===== config.mk =====
export PLATFORM = ihp-sg13g2
export DESIGN_NAME = proc_instr_sequencer
export DESIGN_NICKNAME = d
export VERILOG_FILES = /design/src/rtl/proc_instr_sequencer.sv
export SDC_FILE = /design/constraint.sdc
export NUM_CORES = 1
export LEC_CHECK = 0
export ABC_AREA = 1
export BUFFER_PORTS_ARGS = -buffer_cell sg13g2_buf_1
export CAP_MARGIN = 40
export CORE_UTILIZATION = 35
export CTS_CLUSTER_DIAMETER = 30
export CTS_CLUSTER_SIZE = 8
export DETAILED_ROUTE_END_ITERATION = 7
export PLACE_DENSITY = 0.5
export SYNTH_ARGS = -nofsm -noshare
export SYNTH_HDL_FRONTEND = slang
export SYNTH_SLANG_ARGS = --single-unit

===== constraint.sdc =====
create_clock -name clk -period 1.9 [get_ports clk]
set_clock_uncertainty 0.05 [all_clocks]
set_input_delay 0.38 -clock clk [delete_from_list [all_inputs] [get_ports clk]]
set_output_delay 0.38 -clock clk [all_outputs]
set_load 0.02 [all_outputs]

===== src/rtl/proc_instr_sequencer.sv =====
// Program sequencer: stores a short program, issues one instruction at a
// time to the processor and queues each {zero_flag, result} in a FIFO.
//
// Ports:
//   clk, rst            clock, asynchronous active-high reset
//   prog_we/addr/wdata  program memory write (accepted only when idle)
//   prog_len, start     run length and run request pulse
//   instruction,
//   instr_valid         issue interface to the processor
//   result, zero_flag,
//   proc_ready          processor completion interface
//   busy, done,
//   timeout_err         run status
//   res_rd_en, res_rd_data, res_rd_zero,
//   res_empty, res_count  show-ahead result FIFO read side
//
// Optional: define SEQ_TIMEOUT_EN to add a WAIT watchdog that records
// 32'hDEAD_DEAD for an instruction whose completion never arrives.

module proc_instr_sequencer #(
    parameter int PROG_DEPTH     = 16,
    parameter int FIFO_DEPTH     = 8,
    parameter int TIMEOUT_CYCLES = 64
) (
    input  logic                          clk,
    input  logic                          rst,
    input  logic                          prog_we,
    input  logic [$clog2(PROG_DEPTH)-1:0] prog_addr,
    input  logic [31:0]                   prog_wdata,
    input  logic [$clog2(PROG_DEPTH):0]   prog_len,
    input  logic                          start,
    output logic [31:0]                   instruction,
    output logic                          instr_valid,
    input  logic [31:0]                   result,
    input  logic                          zero_flag,
    input  logic                          proc_ready,
    output logic                          busy,
    output logic                          done,
    output logic                          timeout_err,
    input  logic                          res_rd_en,
    output logic [31:0]                   res_rd_data,
    output logic                          res_rd_zero,
    output logic                          res_empty,
    output logic [$clog2(FIFO_DEPTH):0]   res_count
);

    localparam int AW = $clog2(PROG_DEPTH);
    localparam int FW = $clog2(FIFO_DEPTH);
    localparam logic [FW:0] C_FULL = (FW+1)'(FIFO_DEPTH);

    typedef enum logic [2:0] {
        S_IDLE,
        S_ISSUE,
        S_WAIT,
        S_CAPTURE,
        S_FINISH
    } state_t;

    state_t r_state;
    state_t w_next;

    logic [31:0] r_prog [PROG_DEPTH];
    logic [AW:0] r_pc;
    logic [AW:0] r_len;
    logic [AW:0] w_pc_inc;
    logic [31:0] r_instr;
    logic        r_seen_low;
    logic        r_done;

    logic [31:0] r_fifo_data [FIFO_DEPTH];
    logic        r_fifo_zero [FIFO_DEPTH];
    logic [FW-1:0] r_wptr;
    logic [FW-1:0] r_rptr;
    logic [FW:0]   r_count;

    logic        w_full;
    logic        w_complete;
    logic        w_to_hit;
    logic        w_to_push;
    logic        w_push;
    logic        w_pop;
    logic [31:0] w_push_data;
    logic        w_push_zero;
    logic [31:0] w_cur_instr;

    assign w_full      = (r_count == C_FULL);
    assign w_pc_inc    = r_pc + 1'b1;
    assign w_cur_instr = r_prog[r_pc[AW-1:0]];
    // Completion needs a low sample after the issue, so a ready level
    // left high from the previous instruction is not mistaken for it.
    assign w_complete  = r_seen_low & proc_ready;
    assign w_push      = (r_state == S_CAPTURE);
    assign w_pop       = res_rd_en & (r_count != '0);
    assign w_push_data = w_to_push ? 32'hDEAD_DEAD : result;
    assign w_push_zero = w_to_push ? 1'b0 : zero_flag;

    assign busy        = (r_state != S_IDLE);
    assign done        = r_done;
    assign instruction = (r_state == S_ISSUE) ? w_cur_instr : r_instr;
    assign res_empty   = (r_count == '0);
    assign res_count   = r_count;
    assign res_rd_data = res_empty ? 32'h0 : r_fifo_data[r_rptr];
    assign res_rd_zero = res_empty ? 1'b0 : r_fifo_zero[r_rptr];

    always_comb begin
        w_next      = r_state;
        instr_valid = 1'b0;
        unique case (r_state)
            S_IDLE: begin
                if (start) begin
                    w_next = (prog_len == '0) ? S_FINISH : S_ISSUE;
                end
            end
            S_ISSUE: begin
                if (!w_full) begin
                    instr_valid = 1'b1;
                    w_next      = S_WAIT;
                end
            end
            S_WAIT: begin
                if (w_complete || w_to_hit) begin
                    w_next = S_CAPTURE;
                end
            end
            S_CAPTURE: begin
                w_next = (w_pc_inc == r_len) ? S_FINISH : S_ISSUE;
            end
            S_FINISH: w_next = S_IDLE;
            default:  w_next = S_IDLE;
        endcase
    end

    always_ff @(posedge clk or posedge rst) begin
        if (rst) begin
            r_state    <= S_IDLE;
            r_pc       <= '0;
            r_len      <= '0;
            r_instr    <= '0;
            r_seen_low <= 1'b0;
            r_done     <= 1'b0;
        end else begin
            r_state <= w_next;
            r_done  <= (r_state == S_FINISH);
            case (r_state)
                S_IDLE: begin
                    if (start) begin
                        r_len <= prog_len;
                        r_pc  <= '0;
                    end
                end
                S_ISSUE: begin
                    r_instr    <= w_cur_instr;
                    r_seen_low <= 1'b0;
                end
                S_WAIT: begin
                    if (!proc_ready) begin
                        r_seen_low <= 1'b1;
                    end
                end
                S_CAPTURE: r_pc <= w_pc_inc;
                default: ;
            endcase
        end
    end

    always_ff @(posedge clk) begin
        if (prog_we && r_state == S_IDLE) begin
            r_prog[prog_addr] <= prog_wdata;
        end
    end

    always_ff @(posedge clk) begin
        if (w_push) begin
            r_fifo_data[r_wptr] <= w_push_data;
            r_fifo_zero[r_wptr] <= w_push_zero;
        end
    end

    always_ff @(posedge clk or posedge rst) begin
        if (rst) begin
            r_wptr  <= '0;
            r_rptr  <= '0;
            r_count <= '0;
        end else begin
            if (w_push) begin
                r_wptr <= r_wptr + 1'b1;
            end
            if (w_pop) begin
                r_rptr <= r_rptr + 1'b1;
            end
            case ({w_push, w_pop})
                2'b10:   r_count <= r_count + 1'b1;
                2'b01:   r_count <= r_count - 1'b1;
                default: r_count <= r_count;
            endcase
        end
    end

`ifdef SEQ_TIMEOUT_EN
    localparam int TW = $clog2(TIMEOUT_CYCLES + 1);
    localparam logic [TW-1:0] C_TLIM = (TW)'(TIMEOUT_CYCLES - 1);

    logic [TW-1:0] r_wcnt;
    logic          r_to;
    logic          r_terr;

    assign w_to_hit    = (r_state == S_WAIT) && !w_complete
                         && (r_wcnt == C_TLIM);
    assign w_to_push   = r_to;
    assign timeout_err = r_terr;

    always_ff @(posedge clk or posedge rst) begin
        if (rst) begin
            r_wcnt <= '0;
            r_to   <= 1'b0;
            r_terr <= 1'b0;
        end else begin
            if (r_state == S_IDLE && start) begin
                r_terr <= 1'b0;
            end
            if (r_state == S_ISSUE) begin
                r_wcnt <= '0;
                r_to   <= 1'b0;
            end
            if (r_state == S_WAIT) begin
                r_wcnt <= r_wcnt + 1'b1;
            end
            // The flag carries into CAPTURE so the marker word is pushed.
            if (w_to_hit) begin
                r_to   <= 1'b1;
                r_terr <= 1'b1;
            end
        end
    end
`else
    logic w_unused_to;

    assign w_to_hit    = 1'b0;
    assign w_to_push   = 1'b0;
    assign timeout_err = 1'b0;
    assign w_unused_to = ^TIMEOUT_CYCLES;
`endif

endmodule


===== ihp-sg13g2_excerpts/config.mk =====
# Some lines of ihp-sg13g2/config.mk
# The design's config.mk overrides what is set with ?=.
export DONT_USE_CELLS += \
sg13g2_lgcp_1 \
sg13g2_sighold \
sg13g2_slgcp_1 \
sg13g2_dfrbp_2
export MIN_ROUTING_LAYER    ?= Metal2
export MAX_ROUTING_LAYER    ?= Metal5

===== ihp-sg13g2_excerpts/tech.lef =====
# Some lines of ihp-sg13g2/lef/sg13g2_tech.lef
LAYER Metal1
  TYPE ROUTING ;
  DIRECTION HORIZONTAL ;
  PITCH 0.42 ;
  WIDTH 0.16 ;
END Metal1
LAYER Metal2
  TYPE ROUTING ;
  DIRECTION VERTICAL ;
  PITCH 0.48 ;
  WIDTH 0.20 ;
END Metal2
LAYER Metal3
  TYPE ROUTING ;
  DIRECTION HORIZONTAL ;
  PITCH 0.42 ;
  WIDTH 0.20 ;
END Metal3
LAYER Metal4
  TYPE ROUTING ;
  DIRECTION VERTICAL ;
  PITCH 0.48 ;
  WIDTH 0.20 ;
END Metal4
LAYER Metal5
  TYPE ROUTING ;
  DIRECTION HORIZONTAL ;
  PITCH 0.42 ;
  WIDTH 0.20 ;
END Metal5
# Some lines of ihp-sg13g2/lef/sg13g2_stdcell.lef
SITE CoreSite
  CLASS CORE ;
  SIZE 0.48 BY 3.78 ;
END CoreSite

===== ihp-sg13g2_excerpts/setRC.tcl =====
# Some lines of ihp-sg13g2/setRC.tcl
# Resistance in kohm and capacitance in pF, per um of wire. Final timing uses extracted values instead.
set_layer_rc -layer Metal2 -resistance 2.53519E-03 -capacitance 1.69121E-04
set_layer_rc -layer Metal3 -resistance 1.54329E-03 -capacitance 1.82832E-04
set_layer_rc -layer Metal4 -resistance 6.31424E-04 -capacitance 1.66454E-04
set_layer_rc -layer Metal5 -resistance 6.84051E-04 -capacitance 8.57431E-05
set_wire_rc -signal -resistance 2.07259E-03 -capacitance 1.73072E-04
set_wire_rc -clock -resistance 2.48603E-03 -capacitance 1.44812E-04

===== ihp-sg13g2_excerpts/cells.lib =====
/* An excerpt, not the whole library; the values are those that the flow read. It holds, for a
   selection of cell families, the type with the most instances after synthesis of the first run.
   Some cells of the worst setup path after layout of the first run are included. Some of that
   path's arcs have their delay table, with only the index points near the path's slews and loads.
   Further tables are examples, with their first few index points only. Everything else is left out.
   */
/* ihp-sg13g2/lib/sg13g2_stdcell_typ_1p20V_25C.lib */
library (sg13g2_stdcell_typ_1p20V_25C) {
  delay_model : table_lookup;
  capacitive_load_unit (1,pf);
  leakage_power_unit : "1pW";
  time_unit : "1ns";
  voltage_unit : "1V";
  nom_temperature : 25;
  nom_voltage : 1.2;
  operating_conditions (sg13g2_stdcell_typ_1p20V_25C) {
    process : 1;
    temperature : 25;
    voltage : 1.2;
  }
  power_lut_template (POWER_7x7ds1) {
    variable_1 : input_transition_time;
    variable_2 : total_output_net_capacitance;
  }
  lu_table_template (TIMING_DELAY_7x7ds1) {
    variable_1 : input_net_transition;
    variable_2 : total_output_net_capacitance;
  }
  power_lut_template (passive_POWER_7x1ds1) {
    variable_1 : input_transition_time;
  }
  cell (sg13g2_and2_1) {
    area : 9.072;
    pin (X) {
      direction : "output";
      function : "(A*B)";
      timing () {
        related_pin : "A";
        timing_sense : positive_unate;
        timing_type : combinational;
        cell_fall (TIMING_DELAY_7x7ds1) {
          index_1 ("0.0186, 0.0966, 0.174");
          index_2 ("0.001, 0.0234, 0.039");
          values ( \
            "0.0563805, 0.112298, 0.147222", \
            "0.0899375, 0.147249, 0.182314", \
            "0.110853, 0.169767, 0.205039" \
          );
        }
      }
    }
    pin (A) {
      direction : "input";
      capacitance : 0.00254256;
    }
    pin (B) {
      direction : "input";
      capacitance : 0.00253612;
    }
  }
  cell (sg13g2_buf_8) {
    area : 23.5872;
    pin (X) {
      direction : "output";
      function : "A";
      timing () {
        related_pin : "A";
        timing_sense : positive_unate;
        timing_type : combinational;
        cell_fall (TIMING_DELAY_7x7ds1) {
          index_1 ("0.0186, 0.0966, 0.174");
          index_2 ("0.001, 0.1872");
          values ( \
            "0.0630408, 0.128584", \
            "0.100198, 0.166951", \
            "0.124937, 0.193854" \
          );
        }
      }
    }
    pin (A) {
      direction : "input";
      capacitance : 0.00856578;
    }
  }
  cell (sg13g2_dfrbpq_1) {
    area : 48.9888;
    cell_leakage_power : 510.516;
    pin (Q) {
      direction : "output";
      function : "IQ";
    }
    pin (CLK) {
      direction : "input";
      capacitance : 0.00276968;
      internal_power () {
        rise_power (passive_POWER_7x1ds1) {
          index_1 ("0.0186, 0.0966, 0.174");
          values ( \
            "0.0110468, 0.0106605, 0.0106869" \
          );
        }
      }
    }
    pin (D) {
      direction : "input";
      capacitance : 0.00141962;
    }
    pin (RESET_B) {
      direction : "input";
      capacitance : 0.00508666;
    }
    ff (IQ,IQN) {
      clear : "RESET_B'";
      clocked_on : "CLK";
      next_state : "D";
    }
  }
  cell (sg13g2_dfrbpq_2) {
    area : 50.8032;
    pin (Q) {
      direction : "output";
      function : "IQ";
      timing () {
        related_pin : "CLK";
        timing_sense : non_unate;
        timing_type : rising_edge;
        cell_fall (TIMING_DELAY_7x7ds1) {
          index_1 ("0.0186, 0.0966");
          index_2 ("0.001, 0.0468, 0.078");
          values ( \
            "0.166796, 0.229169, 0.264228", \
            "0.204373, 0.266674, 0.301771" \
          );
        }
      }
    }
    pin (CLK) {
      direction : "input";
      capacitance : 0.00277906;
    }
    pin (D) {
      direction : "input";
      capacitance : 0.00142328;
    }
    pin (RESET_B) {
      direction : "input";
      capacitance : 0.00513072;
    }
    ff (IQ,IQN) {
      clear : "RESET_B'";
      clocked_on : "CLK";
      next_state : "D";
    }
  }
  cell (sg13g2_nand2_1) {
    area : 7.2576;
    cell_leakage_power : 81.2456;
    pin (Y) {
      direction : "output";
      function : "!(A*B)";
    }
    pin (A) {
      direction : "input";
      capacitance : 0.00288593;
    }
    pin (B) {
      direction : "input";
      capacitance : 0.00297812;
    }
  }
  cell (sg13g2_nand3_1) {
    area : 9.072;
    pin (Y) {
      direction : "output";
      function : "!(A*B*C)";
      timing () {
        related_pin : "A";
        timing_sense : negative_unate;
        timing_type : combinational;
        cell_rise (TIMING_DELAY_7x7ds1) {
          index_1 ("0.0186, 0.0966, 0.174");
          index_2 ("0.001, 0.0234");
          values ( \
            "0.0256186, 0.0893872", \
            "0.0492942, 0.132368", \
            "0.0610425, 0.166523" \
          );
        }
      }
    }
    pin (A) {
      direction : "input";
      capacitance : 0.00287977;
    }
    pin (B) {
      direction : "input";
      capacitance : 0.00300949;
    }
    pin (C) {
      direction : "input";
      capacitance : 0.00297917;
    }
  }
  cell (sg13g2_nor2_2) {
    area : 10.8864;
    pin (Y) {
      direction : "output";
      function : "!(A+B)";
      timing () {
        related_pin : "A";
        timing_sense : negative_unate;
        timing_type : combinational;
        cell_rise (TIMING_DELAY_7x7ds1) {
          index_1 ("0.0186, 0.0966");
          index_2 ("0.001, 0.0234, 0.039");
          values ( \
            "0.0393946, 0.106203, 0.15156", \
            "0.0627281, 0.136898, 0.183051" \
          );
        }
      }
    }
    pin (A) {
      direction : "input";
      capacitance : 0.00580332;
    }
    pin (B) {
      direction : "input";
      capacitance : 0.00560432;
    }
  }
  cell (sg13g2_o21ai_1) {
    area : 9.072;
    cell_leakage_power : 126.64;
    pin (Y) {
      direction : "output";
      function : "!((A1+A2)*B1)";
      internal_power () {
        related_pin : "B1";
        rise_power (POWER_7x7ds1) {
          index_1 ("0.0186, 0.0966");
          index_2 ("0.001, 0.0234");
          values ( \
            "0.00172614, 0.00224959", \
            "0.00156982, 0.00200902" \
          );
        }
      }
    }
    pin (A1) {
      direction : "input";
      capacitance : 0.00337155;
    }
    pin (A2) {
      direction : "input";
      capacitance : 0.0033406;
    }
    pin (B1) {
      direction : "input";
      capacitance : 0.00320963;
    }
  }
}

* The excerpt's cells in the synthesized netlist of the first run *
instances and area
  library cell      number  total area (um^2)
  nand2_1           968     7025.4
  dfrbpq_1          833     40807.7
  o21ai_1           788     7148.7
  nand3_1           463     4200.3
  buf_8             61      1438.8
  and2_1            29      263.1
  nor2_2            5       54.4
  other types (24)  1147    13416.7
  total             4294    74355.1

* Worst setup path after layout of the first run, arc by arc *
Loads are pin plus wire capacitance. Wire resistance can move a delay away from a plain table lookup.

launch
  path type = flip-flop to output port
  clock arrival at the launching flip-flop = 0.4212 ns

arcs
  library cell  pins    edges       wire delay to the input (ns)  slew at the input (ns)  output load (pF)  arc delay (ns)
  dfrbpq_2      CLK->Q  rise->fall  0.0000                        0.0196                  0.0206            0.1939
  buf_8         A->X    fall->fall  0.0002                        0.0442                  0.0780            0.1017
  nor2_2        A->Y    fall->rise  0.0007                        0.0441                  0.0210            0.1088
  buf_8         A->X    rise->rise  0.0002                        0.1028                  0.0950            0.1316
  buf_16        A->X    rise->rise  0.0036                        0.0615                  0.0717            0.0901
  buf_16        A->X    rise->rise  0.0023                        0.0325                  0.0328            0.0689
  a21oi_1       A1->Y   rise->fall  0.0002                        0.0225                  0.0032            0.0501
  nand3_1       A->Y    fall->rise  0.0000                        0.0417                  0.0034            0.0400
  nand3_1       A->Y    rise->fall  0.0000                        0.0390                  0.0115            0.1160
  and2_1        A->X    fall->fall  0.0002                        0.1228                  0.0088            0.1171
  a21oi_2       A2->Y   fall->rise  0.0001                        0.0390                  0.0162            0.1034
  buf_8         A->X    rise->rise  0.0003                        0.0934                  0.0270            0.1022
  buf_8         A->X    rise->rise  0.0010                        0.0296                  0.0241            0.0702

at the end point
  arrival time = 1.7245 ns
  required time = 1.4700 ns
  setup slack = -0.2545 ns

==> results of run 1 <==
worst register-to-register path, stage delays in order, from the launching register on:
cell,delay (ns)
dfrbpq_1,0.19
inv_1,0.09
nand2_2,0.11
inv_4,0.04
nand2_2,0.12
nor3_2,0.23
nand2_2,0.21
buf_4,0.19
buf_1,0.18
o21ai_1,0.13
worst paths after layout:
| kind | start | cells after the start | end | slack (ns) |
|---|---|---|---|---|
| min in group asynchronous | rst | 2 | r_len[0]$_DFFE_PP0P_ | 0.36 |
| worst min register to register | r_fifo_data[5][22]$_DFFE_PP_ | 2 | r_fifo_data[5][22]$_DFFE_PP_ | 0.23 |
| worst max-delay path | r_pc[0]$_DFFE_PP0P_ | 12 | instruction[23] | -0.25 |
| worst min-delay path | prog_len[3] | 3 | r_len[3]$_DFFE_PP0P_ | 0.11 |
| max in group asynchronous | rst | 4 | r_state[1]$_DFFE_PP0P_ | 1.06 |
| worst max register to register | r_state[1]$_DFFE_PP0P_ | 9 | r_prog[6][21]$_DFFE_PP_ | 0.22 |
area by class of cell:
cell class / count / area, sq um
Inverter: 99 / 626
Fill cell: 11900 / 106000
Tie cell: 777 / 5640
Multi-Input combinational cell: 3001 / 26100
Clock buffer: 421 / 18700
Timing Repair Buffer: 855 / 11500
Clock inverter: 158 / 980
Sequential cell: 833 / 40800
sequential cells by signal (all words and copies together), names as in the netlist:
name	cells
r_prog	512
r_fifo_data	256
r_instr	32
r_fifo_zero	8
r_len	5
r_pc	5
res_count	4
r_rptr	3
r_state	3
r_wptr	3
done	1
r_seen_low	1
per-layer routing:
metal	routed length, microns	GRT usage (%)
Metal4	3980	0.153
Metal5	46	0
Metal2	91300	21.0
Metal3	78600	15.1
power groups by stage:
stage               Clock (W)  Combinational (W)  Sequential, W
finish                 0.0417             0.0255         0.0374
global route           0.0429             0.0279         0.0380
CTS                    0.0418             0.0244         0.0374
detailed placement          0             0.0193         0.0375
global placement            0             0.0191         0.0374
floorplan                   0             0.0129         0.0364
what timing repair did:
| item | in CTS | in global routing |
|---|---|---|
| endpoints found under the hold margin | 0 | 2 |
| resized for setup | 471 | 98 |
| pin swaps | 117 | 101 |
| hold buffers | 0 | 2 |
| setup buffers | 28 | 23 |
| setup endpoints to repair | 66 | 66 |
synthesized netlist by cell type, types with 4 or more instances:
master,count
buf_8,61
buf_16,84
inv_1,93
nor3_1,4
nand2_2,29
nand3_1,463
buf_2,84
a22oi_1,69
nand2_1,968
dfrbpq_1,833
nor2_2,5
nor2_1,40
and3_1,34
nand2b_1,389
a21oi_1,159
and2_1,29
nor2b_1,5
o21ai_1,788
buf_1,100
buf_4,30
xnor2_1,7
logic make-up (layout without fill, tap and decap cells):
family | Yosys count | after routing | synth area share (%)
AO/OA/AOI/OAI | 1016 | 1016 | 12.6
XOR/XNOR | 9 | 9 | 0.176
buffers and inverters | 458 | 1533 | 10.4
flip-flops | 833 | 833 | 54.9
multiplexers | 1 | 1 | 0.0244
other | 2 | 777 | 0.0195
AND/OR/NAND/NOR | 1975 | 1975 | 21.9
per-stage QoR:
step                util [%]  worst slack (ns)
global route            49.6            -0.431
finish                  49.6            -0.255
detailed placement      38.1           -0.0109
floorplan                  -             0.263
global placement        38.1          -0.00640
CTS                     49.1            -0.328
==> results.yml, run 1 <==
placed_design:
  dp_cells: 5521
  io_buffer_count: 152
  globalplace.congestion: 0.481
  place_hpwl_microns: 126000
  place_area_sq_um: 80200
worst_setup_path:
  cp_cell_sequence: "buf_8 -> nor2_2 -> buf_8 -> buf_16 -> buf_16 -> a21oi_1 -> nand3_1 -> nand3_1 -> and2_1 -> a21oi_2 -> buf_8 -> buf_8"
  crit_buf_inv: 6
  start_kind: "flip-flop"
  crit_path_frequent_cell: "buf_8"
  slowest_stage: "dfrbpq_2"
  worstSetupEndpointType: "output pin"
  cp.arrival_ns: 1.72
  slowest_delay_ns: 0.19
  worstPathMaxFanout: 8
  cp.required_ns: 1.47
  cp_top_family: "buffers and inverters"
  worstSetupPathType: "reg2out"
global_route:
  grt_pass1_vias: 34800
  antenna_found_initial: 0
  grt_first_pass_wirelength_microns: 257000
  grt_max_degree: 17
  grt_usage_pct: 8.96
  overflow: 0
floorplan:
  die_area_sq_um: 246000
  die_w_microns: 496
  die_h_microns: 496
  num_io_pins: 154
  start_util_pct: 35.3
  taps: 0
  core_area_sq_um: 211000
  rows: 121
power:
  p_sw_w: 0.0251
  p_leak_nw: 7590
  clkPwrFrac_pct: 39.9
  finalPower_w: 0.105
  switching_share_pct: 24.0
  p_per_area_nw_per_um2: 1000
  cellInternalPower_w: 0.0794
  ir_worst_vdd_v: 0.0171
  power_frac_seq_pct: 35.7
  pwr-share-comb_pct: 24.4
logic_synthesis:
  avgSynthCellArea_sq_um: 17.3
  synth-seq-area-share_pct: 54.9
  synth-seq-cells: 833
  yosysWarnings: 1
  synth_top_area_share_pct: 54.9
  ys_top_cells_by_area: "dfrbpq_1 55%, o21ai_1 9.6%, nand2_1 9.4%"
  syn_area_sq_um: 74400
  ys.flop_type: "dfrbpq_1"
  yosys.area.top_type: "dfrbpq_1"
  ys_types: 31
  synth_cells: 4294
final_layout:
  nets: 6022
  final_cell_mix: "952 x nand2_1, 825 x dfrbpq_1, 788 x o21ai_1"
  n_antenna_cell: 0
  drive_gt1_share_pct: 16.7
  mostFrequentLayoutCell: "nand2_1"
  area_growth_syn_to_layout_pct: 40.4
  design_area_sq_um: 104000
  layoutNonFillerInstCount: 6144
sta:
  grt_setup_unrepaired: "true"
  fin_crit_sh_pct: 113
  relSlewSlack_pct: 86.7
  setup_violations: 33
  period_minus_slack_ns: 2.15
  setup_ws_ns: -0.255
  drv_fanout: 1
  final_max_slew_viol_count: 0
  hold_viol_final: 0
  setup_tns_ns: -6.35
  hold_slack_ns: 0.105
  tightest_slew_ns: 0.332
  fmax_mhz: 464
route:
  drt-initial-drc-count: 1563
  first_pass_iters: 5
  via_per_inst: 5.50
  avgRoutedWirePerCell_microns: 28.3
  routed_wl_microns: 174000
  antenna_left: 0
  num_vias: 33800
  drc: 0
cts:
  cts_buffers: 375
  cts.sinks: 833
  clk_path_buf_depth: 4
  clk_latency_ns: 0.43
  path_clk_slew_ns: 0.02
  cts_tree: "built"
  h-tree-depth: 6
  clockRootBuffer: "buf_16"
flow_run:
  max-cap-violations: 0
outcome:
  violations: "fanout limit, setup timing"
  outcome: "finished with violations"
worst_hold_path:
  hold_class: "in2reg"
(Power assumes the default switching activity.)
==> run 2, diff against run 1 <==
- CTS_BUF_LIST: default -> sg13g2_buf_2
- SKIP_LAST_GASP: default -> 1
- TNS_END_PERCENT: default -> 5
==> results.yml, run 2 (same netlist as run 1, synthesis figures left out) <==
global_route:
  grt_max_degree: 17
  antenna_found_initial: 1
  grt_pass1_vias: 34700
  overflow: 0
  grt_usage_pct: 8.83
  grt_first_pass_wirelength_microns: 253000
sta:
  final_max_slew_viol_count: 0
  period_minus_slack_ns: 2.50
  hold_viol_final: 0
  setup_tns_ns: -34.13
  grt_setup_unrepaired: "true"
  fmax_mhz: 400
  fin_crit_sh_pct: 132
  drv_fanout: 1
  tightest_slew_ns: 0.373
  relSlewSlack_pct: 85.1
  setup_violations: 66
  setup_ws_ns: -0.601
outcome:
  violations: "fanout limit, setup timing"
  outcome: "finished with violations"
floorplan:
  num_io_pins: 154
  start_util_pct: 35.3
  die_h_microns: 496
  die_w_microns: 496
  die_area_sq_um: 246000
  rows: 121
  taps: 0
  core_area_sq_um: 211000
route:
  drt-initial-drc-count: 1526
  avgRoutedWirePerCell_microns: 27.7
  antenna_left: 0
  first_pass_iters: 5
  routed_wl_microns: 172000
  via_per_inst: 5.44
  drc: 0
  num_vias: 33700
final_layout:
  seq_area_sq_um: 40800
  area_growth_syn_to_layout_pct: 17.7
  largestRegisters: "r_prog x512, r_fifo_data x256, r_instr x32"
  multi_input_area_sq_um: 26000
  final_cell_mix: "963 x nand2_1, 829 x dfrbpq_1, 788 x o21ai_1"
  nFillCells: 13400
  largest_reg_flops: 512
  regMostFlops: "r_prog"
  drive_gt1_share_pct: 13.8
  nets: 6074
  design_area_sq_um: 87500
  final_util_pct: 41.6
  n_antenna_cell: 0
  mostFrequentLayoutCell: "nand2_1"
worst_setup_path:
  cp.required_ns: 1.47
  start_kind: "flip-flop"
  worstSetupPathType: "reg2out"
  worstSetupEndpointType: "output pin"
  cp.arrival_ns: 2.07
  worstPathMaxFanout: 8
  r2r_cells: 7
cts:
  cts_buffers: 375
  cts.sinks: 833
  clk_latency_ns: 0.77
  clk_path_buf_depth: 4
  clockRootBuffer: "buf_2"
  path_clk_slew_ns: 0.05
  h-tree-depth: 6
  cts_tree: "built"
worst_hold_path:
  hold_path_depth: 4
  hold_class: "in2reg"
power:
  p_per_area_nw_per_um2: 778
  ir_worst_vdd_v: 0.0214
  p_leak_nw: 8040
flow_run:
  max-cap-violations: 0
placed_design:
  place_area_sq_um: 80200
  io_buffer_count: 152
  globalplace.congestion: 0.481
  place_hpwl_microns: 126000
-- run 2: critical path: stages, from the launching register on --
cell,delay [ns]
dfrbpq_2,0.21
buf_8,0.10
nor2_2,0.06
buf_8,0.12
buf_16,0.10
buf_2,0.09
a21oi_1,0.09
nand3_1,0.10
nand3_1,0.06
nand2_1,0.10
nand2_1,0.07
nand2_2,0.08
buf_2,0.12
-- run 2: per-stage QoR --
stage / std cells / setup WS [ns] / total power (W) / hold slack (ns)
floorplan: 5069 / 0.263 / 0.0493 / 0.214
global placement: 5521 / -0.00640 / 0.0566 / 0.225
CTS: 6186 / -0.672 / 0.0678 / 0.0432
global route: 6196 / -0.893 / 0.0720 / 0.0185
finish: 6196 / -0.601 / 0.0681 / 0.182
detailed placement: 5521 / -0.0109 / 0.0568 / 0.228
-- run 2: worst paths after layout --
path                                            endpoint                startpoint  slack (ns)
worst max-delay path                      instruction[9]       r_pc[0]$_DFFE_PP0P_       -0.60
worst min-delay path              r_prog[4][7]$_DFFE_PP_             prog_wdata[7]        0.18
worst max register to register      r_len[1]$_DFFE_PP0P_    r_state[2]$_DFFE_PP0P_        0.19
worst min register to register  r_prog[12][30]$_DFFE_PP_  r_prog[12][30]$_DFFE_PP_        0.24
max in group asynchronous                 done$_DFF_PP0_                       rst        1.00
min in group asynchronous           r_len[0]$_DFFE_PP0P_                       rst        0.40
-- run 2: cell type report --
type | count | area share, %
multi-input cells | 3001 | 29.7
tie cells | 777 | 6.44
clock inverters | 178 | 1.37
clock buffers | 401 | 4.16
inverters | 99 | 0.667
repair buffers | 907 | 11.1
flip-flops and latches | 833 | 46.6
-- run 2: what timing repair did --
action | in CTS | in global routing
pin swaps | 25 | 19
gates resized for setup | 135 | 36
endpoints found under the setup margin | 67 | 68
hold buffers | 82 | 5
hold endpoints to repair | 535 | 8
setup buffers | 4 | 5
-- run 2: per-layer routing --
metal	up-vias	global-route usage, %	wire, microns
Metal1	17800	-	-
Metal2	15500	20.6	89800
Metal4	9	0.0520	3120
Metal3	404	15.1	78700
Metal5	-	0	96
-- run 2: report_power, final --
group / internal (W) / switching, W / total (W)
registers: 0.0345 / 0.00266 / 0.0371
clock network: 0.00454 / 0.00561 / 0.0101
logic: 0.00919 / 0.0116 / 0.0208
total: 0.0482 / 0.0199 / 0.0681
==> run 3, diff against run 2 <==
- CORE_UTILIZATION: 35 -> 55
- PLACE_DENSITY: 0.5 -> 0.74
==> results.yml, run 3 (same netlist as run 1, synthesis figures left out) <==
sta:
  grt_setup_unrepaired: "true"
  period_minus_slack_ns: 2.46
  setup_violations: 66
  final_max_slew_viol_count: 0
  hold_viol_final: 0
  setup_ws_ns: -0.560
  tightest_slew_ns: 0.346
  drv_fanout: 1
  relSlewSlack_pct: 86.2
  fin_crit_sh_pct: 129
  fmax_mhz: 407
floorplan:
  taps: 0
  die_h_microns: 403
  core_area_sq_um: 133000
  num_io_pins: 154
  die_area_sq_um: 162000
  rows: 96
  die_w_microns: 403
  start_util_pct: 55.8
global_route:
  grt_pass1_vias: 34200
  grt_first_pass_wirelength_microns: 239000
  grt_usage_pct: 12.4
  overflow: 0
  antenna_found_initial: 1
  grt_max_degree: 17
worst_setup_path:
  slowest_delay_ns: 0.22
  cp_top_family: "buffers and inverters"
  crit_buf_inv: 6
  cp_cell_sequence: "buf_8 -> inv_4 -> buf_8 -> buf_8 -> buf_4 -> nand2b_1 -> nand3_1 -> nand3_1 -> nand3_1 -> and2_1 -> a21oi_2 -> buf_2"
  worstSetupEndpointType: "output pin"
  worstSetupPathType: "reg2out"
  reg2reg_slack_ns: 0.07
  r2r_cells: 11
  timing.rr.start: "r_state[2]$_DFFE_PP0P_"
  cp.required_ns: 1.47
  start_kind: "flip-flop"
  worstPathMaxFanout: 8
  slowest_stage: "dfrbpq_2"
  cp.arrival_ns: 2.03
  r2r-end: "r_prog[13][12]$_DFFE_PP_"
power:
  switching_share_pct: 29.2
  pwr-share-comb_pct: 31.1
  p_leak_nw: 3370
  p_per_area_nw_per_um2: 773
  finalPower_w: 0.0670
  power_frac_seq_pct: 55.3
  cellInternalPower_w: 0.0475
  clkPwrFrac_pct: 13.6
  ir_worst_vdd_v: 0.0318
  p_sw_w: 0.0195
worst_hold_path:
  hold_path_depth: 5
  hold-path-endpoint: "r_prog[5][29]$_DFFE_PP_"
  hold_start: "prog_we"
  hold_class: "in2reg"
final_layout:
  area_growth_syn_to_layout_pct: 16.7
  design_area_sq_um: 86800
  drive_gt1_share_pct: 12.9
  nets: 6013
  regMostFlops: "r_prog"
  final_cell_mix: "958 x nand2_1, 831 x dfrbpq_1, 788 x o21ai_1"
  nFillCells: 6760
  mostFrequentLayoutCell: "nand2_1"
  largest_reg_flops: 512
  n_antenna_cell: 0
  largestRegisters: "r_prog x512, r_fifo_data x256, r_instr x32"
cts:
  clockRootBuffer: "buf_2"
  clk_path_buf_depth: 4
  cts_tree: "built"
  h-tree-depth: 6
  clk_latency_ns: 0.77
  path_clk_slew_ns: 0.06
  cts_buffers: 310
  cts.sinks: 833
placed_design:
  globalplace.congestion: 0.516
  place_area_sq_um: 79800
  place_hpwl_microns: 117000
  io_buffer_count: 152
outcome:
  violations: "fanout limit, setup timing"
  outcome: "finished with violations"
route:
  num_vias: 34400
  avgRoutedWirePerCell_microns: 25.9
  first_pass_iters: 5
  routed_wl_microns: 158000
  drt-initial-drc-count: 2094
  drc: 0
  via_per_inst: 5.64
  antenna_left: 0
flow_run:
  max-cap-violations: 0
[run 3: cell count changes in the layout (fill, tap and decap cells not counted), sizes merged]
| cell | before | now |
|---|---|---|
| dlygate4sd3 | 87 | 83 |
| inv | 277 | 239 |
| buf | 1221 | 1165 |
[run 3: cell type report]
class | count | area (sq um) | share of cell area, %
clock inverters | 140 | 1060 | 1.23
multi-input cells | 3001 | 26000 | 30.0
clock buffers | 337 | 3060 | 3.52
tie cells | 777 | 5640 | 6.50
repair buffers | 911 | 9590 | 11.1
flip-flops and latches | 833 | 40800 | 47.0
inverters | 99 | 573 | 0.661
[run 3: per-layer routing]
metal / GRT usage [%] / wire, microns / vias to the layer above
Metal1: - / - / 17600
Metal2: 30.5 / 82700 / 15800
Metal3: 19.7 / 68000 / 990
Metal4: 0.395 / 7040 / 10
Metal5: 0 / 96 / -
[run 3: worst max path at each step]
| stage | startpoint | end | slack [ns] | depth (start not counted) |
|---|---|---|---|---|
| final | r_pc[0]$_DFFE_PP0P_ | instruction[19] | -0.56 | 12 |
| after global routing | r_pc[0]$_DFFE_PP0P_ | instruction[6] | -0.80 | 12 |
| after CTS | r_pc[0]$_DFFE_PP0P_ | instruction[24] | -0.60 | 11 |
| after detailed placement | r_pc[0]$_DFFE_PP0P_ | instruction[29] | -0.02 | 11 |
| after global placement | r_pc[0]$_DFFE_PP0P_ | instruction[27] | -0.00005 | 12 |
| after floorplan | rst | done$_DFF_PP0_ | 0.26 | 1 |
[run 3: worst reg2reg max path: stages (launching register included)]
cell and delay, ns:
dfrbpq_1 0.21, nor2_2 0.09, nand2_2 0.11, inv_4 0.04
nand2_2 0.19, nor2b_2 0.10, and2_1 0.18, nand2_2 0.09
buf_2 0.20, buf_2 0.14, buf_1 0.17, o21ai_1 0.13
[run 3: power groups by stage]
stage	sequential, W	combinational [W]	clock (W)
2_1_floorplan	0.0364	0.0129	0
3_3_place_gp	0.0373	0.0181	0
3_5_place_dp	0.0374	0.0187	0
4_1_cts	0.0371	0.0203	0.00900
5_1_grt	0.0376	0.0229	0.00993
6_report	0.0371	0.0208	0.00914
[run 3: what timing repair did]
item / CTS / global route
hold buffers: 79 / 4
endpoints found under the setup margin: 66 / 75
gates resized for setup: 165 / 41
pin swaps: 34 / 30
hold endpoints to repair: 400 / 37
setup buffers: 34 / 4
[run 3: per-stage QoR]
stage / worst slack, ns / utilization (%) / instances / TNS (ns) / hold WS [ns]
CTS: -0.601 / 64.9 / 6107 / -36.42 / 0.00275
detailed placement: -0.0228 / 59.9 / 5518 / -0.0456 / 0.228
global route: -0.797 / 65.1 / 6098 / -47.98 / 0.0132
floorplan: 0.263 / - / 5069 / 0 / 0.214
global placement: -0.0000502 / 59.9 / 5517 / -0.0000502 / 0.224
finish: -0.560 / 65.1 / 6098 / -30.71 / 0.140
